## src/rtl/btn_pkg.sv

```systemverilog
// Shared FSM state encoding for the button/reset controller.
// hold_stage is driven directly from the state, so the two must stay aligned.
package btn_pkg;

   localparam logic [1:0] STAGE_IDLE    = 2'd0;
   localparam logic [1:0] STAGE_PRESSED = 2'd1;
   localparam logic [1:0] STAGE_HELD    = 2'd2;
   localparam logic [1:0] STAGE_REBOOT  = 2'd3;

   typedef enum logic [1:0] {
      ST_IDLE    = STAGE_IDLE,
      ST_PRESSED = STAGE_PRESSED,
      ST_HELD    = STAGE_HELD,
      ST_REBOOT  = STAGE_REBOOT
   } btn_state_e;

endpackage

```

## src/rtl/btn_debounce.sv

```systemverilog
// Two-flop synchronizer plus counter debouncer for an active-low push button.
// btn_level is registered; btn_rise/btn_fall flag the edge on which btn_level toggles.
module btn_debounce #(
   parameter int unsigned DEBOUNCE_CYCLES = 48000
) (
   input  logic clk48,
   input  logic rst_n,
   input  logic btn_raw_n,
   output logic btn_level,
   output logic btn_rise,
   output logic btn_fall
);

   localparam int unsigned CW = (DEBOUNCE_CYCLES > 1) ? $clog2(DEBOUNCE_CYCLES) : 1;
   localparam logic [CW-1:0] CNT_LAST = CW'(DEBOUNCE_CYCLES - 1);

   logic [1:0]    sync_q;
   logic [CW-1:0] cnt_q;
   logic [CW-1:0] cnt_d;
   logic          level_q;
   logic          level_d;
   logic          differ;
   logic          expire;

   // Sample is inverted at the pin so 1 means pressed from here on.
   always_comb begin
      differ  = (sync_q[1] != level_q);
      expire  = differ && (cnt_q == CNT_LAST);
      cnt_d   = (differ && !expire) ? cnt_q + 1'b1 : '0;
      level_d = expire ? ~level_q : level_q;
   end

   always_ff @(posedge clk48 or negedge rst_n) begin
      if (!rst_n) begin
         sync_q  <= 2'b00;
         cnt_q   <= '0;
         level_q <= 1'b0;
      end else begin
         sync_q  <= {sync_q[0], ~btn_raw_n};
         cnt_q   <= cnt_d;
         level_q <= level_d;
      end
   end

   assign btn_level = level_q;
   assign btn_rise  = expire & ~level_q;
   assign btn_fall  = expire & level_q;

endmodule

```

## src/rtl/btn_reset_ctrl.sv

```systemverilog
// User button controller: short/long press classification and a sticky
// bootloader reboot request after a very long hold.
module btn_reset_ctrl
   import btn_pkg::*;
#(
   parameter int unsigned DEBOUNCE_CYCLES = 48000,
   parameter int unsigned LONG_CYCLES     = 24000000,
   parameter int unsigned REBOOT_CYCLES   = 96000000
) (
   input  logic       clk48,
   input  logic       rst_n,
   input  logic       usr_btn,
   output logic       btn_level,
   output logic       short_press,
   output logic       long_press,
   output logic       reboot_n,
   output logic [1:0] hold_stage
);

   localparam int unsigned HW = $clog2(REBOOT_CYCLES);
   localparam logic [HW-1:0] LONG_LAST   = HW'(LONG_CYCLES - 1);
   localparam logic [HW-1:0] REBOOT_LAST = HW'(REBOOT_CYCLES - 1);

   if (REBOOT_CYCLES <= LONG_CYCLES) begin : g_bad_thresholds
      $error("btn_reset_ctrl: REBOOT_CYCLES must exceed LONG_CYCLES");
   end

   logic       level;
   logic       lvl_rise;
   logic       lvl_fall;
   btn_state_e state_q;
   btn_state_e state_d;
   logic [HW-1:0] hold_cnt_q;
   logic [HW-1:0] hold_cnt_d;
   logic       short_q;
   logic       short_d;
   logic       long_q;
   logic       long_d;
   logic       reboot_n_q;

   btn_debounce #(
      .DEBOUNCE_CYCLES (DEBOUNCE_CYCLES)
   ) u_debounce (
      .clk48     (clk48),
      .rst_n     (rst_n),
      .btn_raw_n (usr_btn),
      .btn_level (level),
      .btn_rise  (lvl_rise),
      .btn_fall  (lvl_fall)
   );

   always_comb begin
      state_d    = state_q;
      hold_cnt_d = hold_cnt_q;
      short_d    = 1'b0;
      long_d     = 1'b0;

      if ((state_q == ST_PRESSED || state_q == ST_HELD) && level && hold_cnt_q != REBOOT_LAST) begin
         hold_cnt_d = hold_cnt_q + 1'b1;
      end

      // Release is tested before the thresholds so it wins a same-cycle tie.
      case (state_q)
         ST_IDLE: begin
            if (lvl_rise) begin
               state_d    = ST_PRESSED;
               hold_cnt_d = '0;
            end
         end
         ST_PRESSED: begin
            if (lvl_fall) begin
               short_d = 1'b1;
               state_d = ST_IDLE;
            end else if (hold_cnt_q == LONG_LAST) begin
               long_d  = 1'b1;
               state_d = ST_HELD;
            end
         end
         ST_HELD: begin
            if (lvl_fall) begin
               state_d = ST_IDLE;
            end else if (hold_cnt_q == REBOOT_LAST) begin
               state_d = ST_REBOOT;
            end
         end
         ST_REBOOT: state_d = ST_REBOOT;
         default:   state_d = ST_IDLE;
      endcase
   end

   always_ff @(posedge clk48 or negedge rst_n) begin
      if (!rst_n) begin
         state_q    <= ST_IDLE;
         hold_cnt_q <= '0;
         short_q    <= 1'b0;
         long_q     <= 1'b0;
         reboot_n_q <= 1'b1;
      end else begin
         state_q    <= state_d;
         hold_cnt_q <= hold_cnt_d;
         short_q    <= short_d;
         long_q     <= long_d;
         reboot_n_q <= (state_q != ST_REBOOT);
      end
   end

   assign btn_level   = level;
   assign short_press = short_q;
   assign long_press  = long_q;
   assign reboot_n    = reboot_n_q;
   assign hold_stage  = state_q;

endmodule
```

## config.mk

```make
export PLATFORM = ihp-sg13g2
export DESIGN_NAME = btn_reset_ctrl
export DESIGN_NICKNAME = d
export VERILOG_FILES = /design/src/rtl/btn_pkg.sv /design/src/rtl/btn_debounce.sv /design/src/rtl/btn_reset_ctrl.sv
export SDC_FILE = /design/constraint.sdc
export NUM_CORES = 1
export LEC_CHECK = 0
export BUFFER_PORTS_ARGS = -buffer_cell sg13g2_buf_4
export CELL_PAD_IN_SITES_DETAIL_PLACEMENT = 1
export CELL_PAD_IN_SITES_GLOBAL_PLACEMENT = 1
export CORE_MARGIN = 20
export CORE_UTILIZATION = 50
export CTS_BUF_LIST = sg13g2_buf_4
export CTS_CLUSTER_DIAMETER = 80
export DETAILED_ROUTE_END_ITERATION = 10
export PLACE_DENSITY_LB_ADDON = 0.2
export SYNTH_ARGS = -nofsm -noshare
export SYNTH_HDL_FRONTEND = slang
export SYNTH_SLANG_ARGS = --single-unit
```

## constraint.sdc

```tcl
create_clock -name clk48 -period 1.5 [get_ports clk48]
set_input_delay 0.075 -clock clk48 [delete_from_list [all_inputs] [get_ports clk48]]
set_output_delay 0.075 -clock clk48 [all_outputs]
set_load 0.01 [all_outputs]
```

==> results.txt, run 1 <==
outcome: completed
final wirelength: 8.98 mm
area share of the largest cell type after synthesis: 49.2%
Post-Synthesis Cells: 305
crit-path cells: nand4_1, or3_1, buf_1, nor3_1, nand4_1, nand2b_1
Setup TNS Final: 0 ns
antenna violations before repair: 0
Int Power: 0.00209 W
Post-DP Area: 5330 sq um
Die Ht: 141 um
Mean Syn Cell Area: 16.7 sq um
CP most frequent cell: nand4_1
Main synth FF type: dfrbpq_1
die area: 19,800 sq um
remaining antenna violation count: 0
critical path depth: 6
Crit path required time: 1.62 ns
worst-skew pair later-pin latency: 0.24 ns
WP buf/inv: 1
Hold Path Class: register to register
final setup vio count: 0
pre-CTS setup slack: 0.0291 ns
clock power share: 21.9%
n_diodes: 0
Fin. Hold Viols: 0
GRT Overall Usage: 6.52%
crit path launch type: register
initial cell density of the core: 53.6%
vias after detailed routing: 2,295
power share of the sequential group: 76.2%
grt total ovfl: 0
TritonCTS clock tree: built
sequential area share after synthesis: 49.2%
Avg WL per Cell: 25.3 um
f_max: 719 MHz
Die W: 141 um
synthesized area: 5080 sq um
largest net degree at the start of global routing: 9
clk sinks: 51
most common cell in the netlist: dfrbpq_1
clock period minus final worst setup slack: 1.39 ns
1st-iter DRT viols: 84
Port-buffer cells: 8
layout cell share with drive strength beyond 1: 8.73%
DPL Wire Length: 6.84 mm
H-tree Lvls: 3
Top Family by Delay on Critical Path: simple AND/OR/NAND/NOR gates
switching power: 0.000332 W
DR DRC count: 0
fin crit share: 92.8%
reg-to-reg slack, setup: 0.11 ns
Max-Cap Viols: 0
hold path start: u_debounce.sync_q[0]
Synth area leader: dfrbpq_1
element type at the critical path end: register
logic gate share of total power: 1.8%
max_slew headroom: 87.9%
# rows: 25
crit path DAT: 1.51 ns
core box area: 9480 sq um
number of CTS-inserted buffers: 9
switching share of power: 13.7%
number of global-route vias before repair: 2,364
FF-to-FF End: hold_cnt_q[14]
CP endpoint: hold_cnt_q[14]
worst reg-to-reg path cell count: 6
slowest cell on the critical path: nand4_1
CTS clk-pin slew, worst paths: 0.05 ns
number of I/O pins: 9
GP Congestion: 0.467
Initial DRT Pass Iterations: 4
net count after synthesis: 308
Clock Path Buffers: 2
clk_skew: 0.00764 ns
synthesized flop and latch total: 51
PwrDens: 435 nW/um^2
synth top area cells: dfrbpq_1 (49%), nand4_1 (5.6%), nor2_1 (5.6%)
synthesis-to-finish area growth: 9.40%
Netlist cell types: 31
max-slew violation count: 0
P_leak: 230 nW
Max rail drop VDD: 0.00378 V
critical path peak fanout: 8
Setup WS post-layout: 0.108 ns
worst setup path startpoint: hold_cnt_q[8]
root buffer cell: buf_4
Worst Tran Pin Value: 0.304 ns
global-route wire length before repair: 14.7 mm
commonest cells in the netlist: dfrbpq_1 (51), nor2_1 (39), inv_1 (29)
Final #Nets: 355
slowest stage delay, CP: 0.26 ns
pins over their fanout limit: 0
DR vias/cell: 6.46
Final Instance Area: 5560 sq um
Reg-to-Reg Start: hold_cnt_q[8]
Tap Cells: 0
YS warnings: 1
Worst Setup Path Type: register to register
[cell usage in the layout, fill, tap and decap left out, types with 2 or more instances in the layout]
master | netlist | routed
a21oi_1 | 4 | 4
a221oi_1 | 8 | 8
and2_1 | 10 | 10
and3_1 | 4 | 4
and4_1 | 4 | 3
buf_1 | 1 | 34
buf_2 | 7 | 5
buf_4 | 4 | 17
dfrbpq_1 | 51 | 51
dlygate4sd3_1 | 0 | 2
inv_1 | 29 | 34
mux2_1 | 13 | 13
nand2_1 | 11 | 11
nand2b_1 | 11 | 11
nand3_1 | 20 | 20
nand4_1 | 26 | 26
nor2_1 | 39 | 39
nor3_1 | 9 | 8
nor3_2 | 1 | 2
nor4_1 | 11 | 9
nor4_2 | 2 | 4
o21ai_1 | 6 | 6
or2_1 | 4 | 4
or3_1 | 4 | 4
xnor2_1 | 10 | 10
xor2_1 | 10 | 10
[logic make-up (layout without fill, tap and decap cells)]
family          after synthesis  count (layout)  synth area share, %
simple gates                160             160                 30.0
flops                        51              51                 49.2
buf+inv                      42              92                 6.11
xor+xnor                     20              20                 5.72
compound gates               19              19                 4.32
mux                          13              13                 4.64
[registers in the layout, indices dropped and copies added (netlist names)]
signal                cells
u_debounce.sync_q         2
reboot_n                  1
short_press               1
hold_cnt_q               27
u_debounce.btn_level      1
u_debounce.cnt_q         16
hold_stage                2
long_press                1
[worst min-delay path by stage]
stage	to	slack, ns	cells after the start
floorplan	u_debounce.sync_q[0]	0.13	1
detailed placement	u_debounce.sync_q[1]	0.19	0
finish	u_debounce.sync_q[1]	0.19	0
global placement	u_debounce.sync_q[1]	0.19	0
global route	u_debounce.sync_q[1]	0.20	0
CTS	hold_cnt_q[4]	0.009	1
[stage by stage]
| step | util [%] | instances | hold WS [ns] | total power [W] |
|---|---|---|---|---|
| after floorplan | - | 305 | 0.126 | 0.00188 |
| after CTS | 58.0 | 353 | 0.00927 | 0.00243 |
| final | 58.6 | 355 | 0.193 | 0.00242 |
| after detailed placement | 56.2 | 338 | 0.185 | 0.00191 |
| after global routing | 58.6 | 355 | 0.200 | 0.00248 |
| after global placement | 56.2 | 338 | 0.186 | 0.00191 |
[timing repair]
item | CTS | global route
gates resized for setup | 0 | 5
hold endpoints to repair | 1 | 2
hold buffers | 1 | 1
endpoints found under the setup margin | 0 | 25
setup buffers | 0 | 1
[routing by layer]
layer / vias up / routed length [um] / share of wire [%] / global-route usage [%]
Metal1: 1204 / - / - / -
Metal2: 1051 / 4940 / 55 / 17.2
Metal3: 40 / 3840 / 43 / 9.81
Metal4: 0 / 196 / 2.2 / 0
Metal5: - / 0 / 0 / 0
[power by group through the flow]
| stage | combinational [W] | sequential [W] | clock (W) |
|---|---|---|---|
| 5_1_grt | 0.0000503 | 0.00184 | 0.000590 |
| 6_report | 0.0000446 | 0.00184 | 0.000530 |
| 2_1_floorplan | 0.0000129 | 0.00187 | 0 |
| 3_3_place_gp | 0.0000416 | 0.00187 | 0 |
| 4_1_cts | 0.0000438 | 0.00184 | 0.000545 |
| 3_5_place_dp | 0.0000418 | 0.00187 | 0 |
[cell type report]
type	count	area, sq um
fill	638	3920
sequential	51	2500
timing repair buffer	49	441
multi-input combinational	212	2300
clock buffer	9	131
inverter	29	158
clock inverter	5	27.2
Power figures use the tool's default switching activity.
==> inputs of run 2 (changes only) <==
--- a/config.mk
+++ b/config.mk
@@ -5,11 +5,12 @@
 export SDC_FILE = /design/constraint.sdc
 export NUM_CORES = 1
 export LEC_CHECK = 0
+export ABC_AREA = 1
 export BUFFER_PORTS_ARGS = -buffer_cell sg13g2_buf_4
 export CELL_PAD_IN_SITES_DETAIL_PLACEMENT = 1
 export CELL_PAD_IN_SITES_GLOBAL_PLACEMENT = 1
 export CORE_MARGIN = 20
-export CORE_UTILIZATION = 50
+export CORE_UTILIZATION = 49
 export CTS_BUF_LIST = sg13g2_buf_4
 export CTS_CLUSTER_DIAMETER = 80
 export DETAILED_ROUTE_END_ITERATION = 10
==> results.txt, run 2 <==
commonest non-fill, non-tap cell in the layout: buf_1 (was dfrbpq_1)
clk sinks: 51 (unchanged)
Tap Cells: 0 (unchanged)
Setup WS post-layout: -0.204 ns (was 0.108 ns)
FF-to-FF End: hold_cnt_q[23] (was hold_cnt_q[14])
most frequent cells in the layout: buf_1 (89), nor2_1 (44), dfrbpq_1 (43) (was dfrbpq_1 (51), nor2_1 (39), inv_1 (34), buf_1 (34), nand4_1 (26))
TritonCTS clock tree: built (unchanged)
commonest cells in the netlist: nor2_1 (58), dfrbpq_1 (51), inv_1 (42), nor3_1 (42), nand2_1 (37) (was dfrbpq_1 (51), nor2_1 (39), inv_1 (29))
crit path launch type: register (unchanged)
die area: 18,300 sq um (was 19,800 sq um)
initial cell density of the core: 51.5% (was 53.6%)
Worst Tran Pin Value: 0.245 ns (was 0.304 ns)
biggest regs: hold_cnt_q: 27 flops, u_debounce.cnt_q: 16 flops (unchanged)
largest net degree at the start of global routing: 9 (unchanged)
sequential area share after synthesis: 56.3% (was 49.2%)
switching power: 0.000332 W (about the same)
1st-iter DRT viols: 205 (was 84)
Max-Cap Viols: 0 (unchanged)
final wirelength: 10.1 mm (was 8.98 mm)
global-route wire length before repair: 14.8 mm (was 14.7 mm)
Post-Synthesis Cells: 291 (was 305)
final core utilization: 67.2% (was 58.6%)
power share of the sequential group: 76.3% (was 76.2%)
Final Instance Area: 5800 sq um (was 5560 sq um)
antenna violations before repair: 0 (unchanged)
clk_skew: 0.00457 ns (was 0.00764 ns)
layout cell share with drive strength beyond 1: 27.9% (was 8.73%)
GRT Overall Usage: 7.25% (was 6.52%)
P_leak: 155 nW (was 230 nW)
Mean Syn Cell Area: 15.3 sq um (was 16.7 sq um)
max FFs per register: 27 (unchanged)
fin crit share: 114% (was 92.8%)
n_diodes: 0 (unchanged)
H-tree Lvls: 3 (unchanged)
critical path peak fanout: 5 (was 8)
Crit path required time: 1.63 ns (was 1.62 ns)
clock power share: 22.1% (was 21.9%)
max-slew violation count: 0 (unchanged)
DR DRC count: 0 (unchanged)
switching share of power: 13.8% (was 13.7%)
vias after detailed routing: 2,384 (was 2,295)
CP endpoint: hold_cnt_q[23] (was hold_cnt_q[14])
DR vias/cell: 5.73 (was 6.46)
max layer used: Metal4 (unchanged)
Die Ht: 135 um (was 141 um)
most common cell in the netlist: nor2_1 (was dfrbpq_1)
Final #Nets: 416 (was 355)
RSZ-0062 raised after global routing: yes
most flop-heavy register: hold_cnt_q (unchanged)
number of CTS-inserted buffers: 9 (unchanged)
root buffer cell: buf_4 (unchanged)
worst-skew pair later-pin latency: 0.24 ns (about the same)
Hold Path Class: input port to async pin (was register to register)
failing checks: negative setup slack
worst reg-to-reg path cell count: 14 (was 6)
Main synth FF type: dfrbpq_1 (unchanged)
number of global-route vias before repair: 2,412 (was 2,364)
pins over their fanout limit: 0 (unchanged)
synthesized flop and latch total: 51 (unchanged)
DPL Wire Length: 6.26 mm (was 6.84 mm)
synthesis-to-finish area growth: 30.5% (was 9.40%)
Worst Setup Path Type: register to register (unchanged)
max_slew headroom: 90.2% (was 87.9%)
area share of the largest cell type after synthesis: 56.2% (was 49.2%)
Max rail drop VDD: 0.00370 V (was 0.00378 V)
Initial DRT Pass Iterations: 4 (unchanged)
CTS clk-pin slew, worst paths: 0.05 ns (about the same)
PwrDens: 417 nW/um^2 (was 435 nW/um^2)
Netlist cell types: 22 (was 31)
YS warnings: 1 (unchanged)
Port-buffer cells: 8 (unchanged)
Metal2 wire length: 5.88 mm (was 4.94 mm)
f_max: 587 MHz (was 719 MHz)
remaining antenna violation count: 0 (unchanged)
clock period minus final worst setup slack: 1.70 ns (was 1.39 ns)
synthesized area: 4440 sq um (was 5080 sq um)
core box area: 8620 sq um (was 9480 sq um)
Int Power: 0.00208 W (was 0.00209 W)
Metal4 WL: 498 um (was 196 um)
Avg WL per Cell: 24.3 um (was 25.3 um)
Post-DP Area: 5180 sq um (was 5330 sq um)
outcome: complete, but fails checks (was completed)
logic gate share of total power: 1.7% (was 1.8%)
Fin. Hold Viols: 0 (unchanged)
final setup vio count: 17 (was 0)
# rows: 24 (was 25)
reg-to-reg slack, setup: -0.20 ns (was 0.11 ns)
Synth area leader: dfrbpq_1 (unchanged)
Routed Metal3 length: 3.72 mm (was 3.84 mm)
GP Congestion: 0.463 (was 0.467)
element type at the critical path end: register (unchanged)
Reg-to-Reg Start: hold_cnt_q[3] (was hold_cnt_q[8])
grt total ovfl: 0 (unchanged)
Die W: 135 um (was 141 um)
net count after synthesis: 294 (was 308)
crit path DAT: 1.83 ns (was 1.51 ns)
Clock Path Buffers: 2 (unchanged)
number of I/O pins: 9 (unchanged)
synth top area cells: dfrbpq_1 (56%), nor2_1 (9.5%), nor3_1 (8.6%) (was dfrbpq_1 (49%), nand4_1 (5.6%), nor2_1 (5.6%))
worst setup path startpoint: hold_cnt_q[3] (was hold_cnt_q[8])
## run 2: through the flow
| stage | total power [W] | TNS (ns) | std cells | worst slack, ns | hold slack, ns |
|---|---|---|---|---|---|
| after global placement | 0.00190 | -0.0313 | 373 | -0.0278 | 0.185 |
| after detailed placement | 0.00190 | -0.488 | 373 | -0.109 | 0.186 |
| after floorplan | 0.00187 | -1.35 | 291 | -0.235 | 0.126 |
| after global routing | 0.00248 | -4.18 | 416 | -0.314 | 0.0230 |
| final | 0.00241 | -1.60 | 416 | -0.204 | 0.0521 |
| after CTS | 0.00242 | -0.515 | 407 | -0.109 | 0.0430 |
## run 2: cells by family after synthesis
group,count (synthesis),share of synthesized area [%]
and+or+nand+nor,179,34.3
AOI/OAI and AO/OA,10,2.04
DFF,51,56.3
buffers and inverters,46,5.80
xor gates and xnor gates,5,1.63
## run 2: timing repair
item                                   4_1_cts  5_1_grt
setup endpoints to repair                   13       35
setup buffers                               21       23
hold buffers                                 1        0
endpoints found under the hold margin        1        0
pin swaps                                   11       14
resized for setup                           19       47
## run 2: per-layer routing
metal / up-vias / track usage, %
Metal1: 1228 / -
Metal2: 1091 / 20.6
Metal3: 65 / 9.81
Metal4: 0 / 0
Metal5: - / 0
## run 2: final cells by class
| cell class | count | area [sq um] |
|---|---|---|
| multi-input combinational | 194 | 1880 |
| timing repair buffer | 113 | 969 |
| clock buffer | 9 | 131 |
| fill | 597 | 2830 |
| inverter | 44 | 272 |
| sequential | 51 | 2510 |
| clock inverter | 5 | 27.2 |
## run 2: how the worst min path moves through the flow
stage                              start              endpoint  slack [ns]
floorplan                        usr_btn  u_debounce.sync_q[0]        0.13
global placement    u_debounce.sync_q[0]  u_debounce.sync_q[1]        0.19
detailed placement  u_debounce.sync_q[0]  u_debounce.sync_q[1]        0.19
CTS                                rst_n        hold_cnt_q[23]        0.04
global route                       rst_n        hold_cnt_q[23]        0.02
finish                             rst_n        hold_cnt_q[23]        0.05
## run 2: worst max-delay path, stage by stage (launching register included)
cell	delay (ns)
dfrbpq_2	0.20
nand2_2	0.06
nor2_2	0.08
nand2_2	0.10
inv_2	0.04
nand4_1	0.18
nor3_2	0.12
nand4_1	0.17
nor3_2	0.12
nand3_1	0.09
buf_4	0.10
buf_1	0.07
nor4_2	0.13
buf_2	0.12
nor3_2	0.03
## run 2: power by group through the flow
stage	clock network, W	logic [W]	registers, W
floorplan	0	0.00000789	0.00187
global placement	0	0.0000356	0.00187
detailed placement	0	0.0000370	0.00187
CTS	0.000542	0.0000389	0.00184
global route	0.000598	0.0000452	0.00184
finish	0.000533	0.0000408	0.00184
==> inputs of run 3 (changes only) <==
==> constraint.sdc (replaced) <==
create_clock -name clk48 -period 1.5 [get_ports clk48]
set_input_delay 0.075 -clock clk48 [delete_from_list [all_inputs] [get_ports clk48]]
set_output_delay 0.075 -clock clk48 [all_outputs]
set_load 0.05 [all_outputs]
==> results.txt, run 3 (synthesized netlist as in run 2, its figures left out) <==
outcome: complete, but fails checks (unchanged)
failing checks: negative setup slack (unchanged)
clock period minus final worst setup slack: 1.83 ns (was 1.70 ns)
Reg-to-Reg Start: hold_cnt_q[0] (was hold_cnt_q[3])
dpl cells: 377 (was 373)
Metal2 wire length: 6.93 mm (was 5.88 mm)
Worst Setup Path Type: register to register (unchanged)
Avg WL per Cell: 28.7 um (was 24.3 um)
layout cell share with drive strength beyond 1: 27.0% (was 27.9%)
P_leak: 137 nW (was 155 nW)
Tap Cells: 0 (unchanged)
slowest stage delay, CP: 0.21 ns (was 0.20 ns)
switching power: 0.000387 W (was 0.000332 W)
Metal2 Use GR: 24.5% (was 20.6%)
number of global-route vias before repair: 2,644 (was 2,412)
1st-iter DRT viols: 232 (was 205)
element type at the critical path end: register (unchanged)
crit-path cells: nand2_2, nor2_2, nand2_2, inv_2, nand4_1, nor3_2, nand4_1, nor3_2, nand3_1, buf_4, buf_8, nor4_2, nor2_1, nor2_1 (was nand2_2, nor2_2, nand2_2, inv_2, nand4_1, nor3_2, nand4_1, nor3_2, nand3_1, buf_4, buf_1, nor4_2, buf_2, nor3_2)
switching share of power: 15.7% (was 13.8%)
most flop-heavy register: hold_cnt_q (unchanged)
PwrDens: 409 nW/um^2 (was 417 nW/um^2)
Setup WS post-layout: -0.325 ns (was -0.204 ns)
max-slew violation count: 0 (unchanged)
GRT Overall Usage: 8.78% (was 7.25%)
Worst Tran Pin Value: 0.234 ns (was 0.245 ns)
TritonCTS clock tree: built (unchanged)
root buffer cell: buf_4 (unchanged)
final wirelength: 12.7 mm (was 10.1 mm)
number of CTS-inserted buffers: 9 (unchanged)
H-tree Lvls: 3 (unchanged)
Final Instance Area: 6040 sq um (was 5800 sq um)
pins over their fanout limit: 0 (unchanged)
Fin. Hold Viols: 0 (unchanged)
slowest cell on the critical path: dfrbpq_2 (unchanged)
worst-skew pair later-pin latency: 0.25 ns (was 0.24 ns)
Routed Metal3 length: 4.66 mm (was 3.72 mm)
Initial DRT Pass Iterations: 4 (unchanged)
logic gate share of total power: 1.9% (was 1.7%)
Hold Path Class: input port to async pin (unchanged)
f_max: 548 MHz (was 587 MHz)
Max-Cap Viols: 0 (unchanged)
pre-CTS setup slack: -0.184 ns (was -0.109 ns)
antenna violations before repair: 0 (unchanged)
remaining antenna violation count: 0 (unchanged)
Crit path required time: 1.61 ns (was 1.63 ns)
initial cell density of the core: 51.5% (unchanged)
reg-to-reg slack, setup: -0.33 ns (was -0.20 ns)
vias after detailed routing: 2,724 (was 2,384)
DR DRC count: 0 (unchanged)
DPL Wire Length: 6.29 mm (was 6.26 mm)
Final #Nets: 441 (was 416)
DR vias/cell: 6.18 (was 5.73)
power share of the sequential group: 74.4% (was 76.3%)
clk sinks: 51 (unchanged)
gr busiest metal: Metal2 (unchanged)
final setup vio count: 19 (was 17)
FF-to-FF End: hold_cnt_q[24] (was hold_cnt_q[23])
Post-DP Area: 5200 sq um (was 5180 sq um)
# rows: 24 (unchanged)
Max rail drop VDD: 0.00468 V (was 0.00370 V)
biggest regs: hold_cnt_q: 27 flops, u_debounce.cnt_q: 16 flops (unchanged)
synthesis-to-finish area growth: 35.9% (was 30.5%)
clock power share: 23.7% (was 22.1%)
Clock Path Buffers: 2 (unchanged)
n_diodes: 0 (unchanged)
Die W: 135 um (unchanged)
die area: 18,300 sq um (unchanged)
max_slew headroom: 90.7% (was 90.2%)
CTS clk-pin slew, worst paths: 0.06 ns (was 0.05 ns)
clk_skew: 0.0115 ns (was 0.00457 ns)
global-route wire length before repair: 17.6 mm (was 14.8 mm)
Port-buffer cells: 8 (unchanged)
number of I/O pins: 9 (unchanged)
Final Power: 0.00247 W (was 0.00241 W)
commonest non-fill, non-tap cell in the layout: buf_1 (unchanged)
crit path DAT: 1.94 ns (was 1.83 ns)
Int Power: 0.00208 W (about the same)
Die Ht: 135 um (unchanged)
GP Congestion: 0.463 (about the same)
critical path peak fanout: 4 (was 5)
Metal4 WL: 1.07 mm (was 498 um)
largest net degree at the start of global routing: 9 (unchanged)
RSZ-0062 raised after global routing: yes (unchanged)
fin crit share: 122% (was 114%)
Layout Cells excl Fill: 441 (was 416)
grt total ovfl: 0 (unchanged)
crit path launch type: register (unchanged)
max FFs per register: 27 (unchanged)
core box area: 8620 sq um (unchanged)
Metal3 Use GR: 11.7% (was 9.81%)
Metal4 GRT Util: 0.680% (was 0%)
Setup TNS Final: -2.53 ns (was -1.60 ns)
most frequent cells in the layout: buf_1 (115), nor2_1 (44), dfrbpq_1 (41) (was buf_1 (89), nor2_1 (44), dfrbpq_1 (43))
worst reg-to-reg path cell count: 14 (unchanged)
## run 3: final cells by class
class | instances | area (sq um)
inverters | 44 | 281
repair buffers | 138 | 1190
multi-input cells | 194 | 1890
clock inverters | 5 | 27.2
flip-flops and latches | 51 | 2520
clock buffers | 9 | 131
fillers | 588 | 2580
## run 3: metrics by stage
stage	util (%)	hold WS (ns)
after floorplan	-	0.126
after global placement	60.3	0.185
after detailed placement	60.3	0.187
after CTS	67.5	0.0446
after global routing	70.0	0.0246
final	70.0	0.0488
## run 3: how the worst max path moves through the flow
| stage | end | cells after the start | start |
|---|---|---|---|
| after CTS | hold_cnt_q[26] | 14 | hold_cnt_q[0] |
| after global placement | hold_cnt_q[23] | 13 | hold_cnt_q[3] |
| after floorplan | hold_cnt_q[26] | 11 | hold_stage[1] |
| after global routing | hold_cnt_q[24] | 14 | hold_cnt_q[0] |
| final | hold_cnt_q[24] | 14 | hold_cnt_q[0] |
| after detailed placement | hold_cnt_q[24] | 13 | hold_cnt_q[5] |
## run 3: layer usage
metal	part of all wire (%)	vias to the layer above
Metal1	-	1268
Metal2	55	1341
Metal3	37	115
Metal4	8.4	0
Metal5	0	-
## run 3: power by group through the flow
stage	combinational (W)	clock (W)	sequential (W)
final	0.0000476	0.000584	0.00184
after global routing	0.0000518	0.000631	0.00184
after CTS	0.0000430	0.000558	0.00184
after detailed placement	0.0000394	0	0.00187
after global placement	0.0000381	0	0.00187
after floorplan	0.00000789	0	0.00187
## run 3: repair_timing
item,in CTS,in global routing
hold buffers,1,0
resized for setup,30,47
setup buffers,47,24
pin swaps,18,16
hold endpoints to repair,1,0
endpoints found under the setup margin,15,45
## run 3: critical path, delay by kind of cell, from the launching register on
kind,cells,cell delay [ns]
buf+inv,3,0.24
simple gates,11,1.25
flops,1,0.21
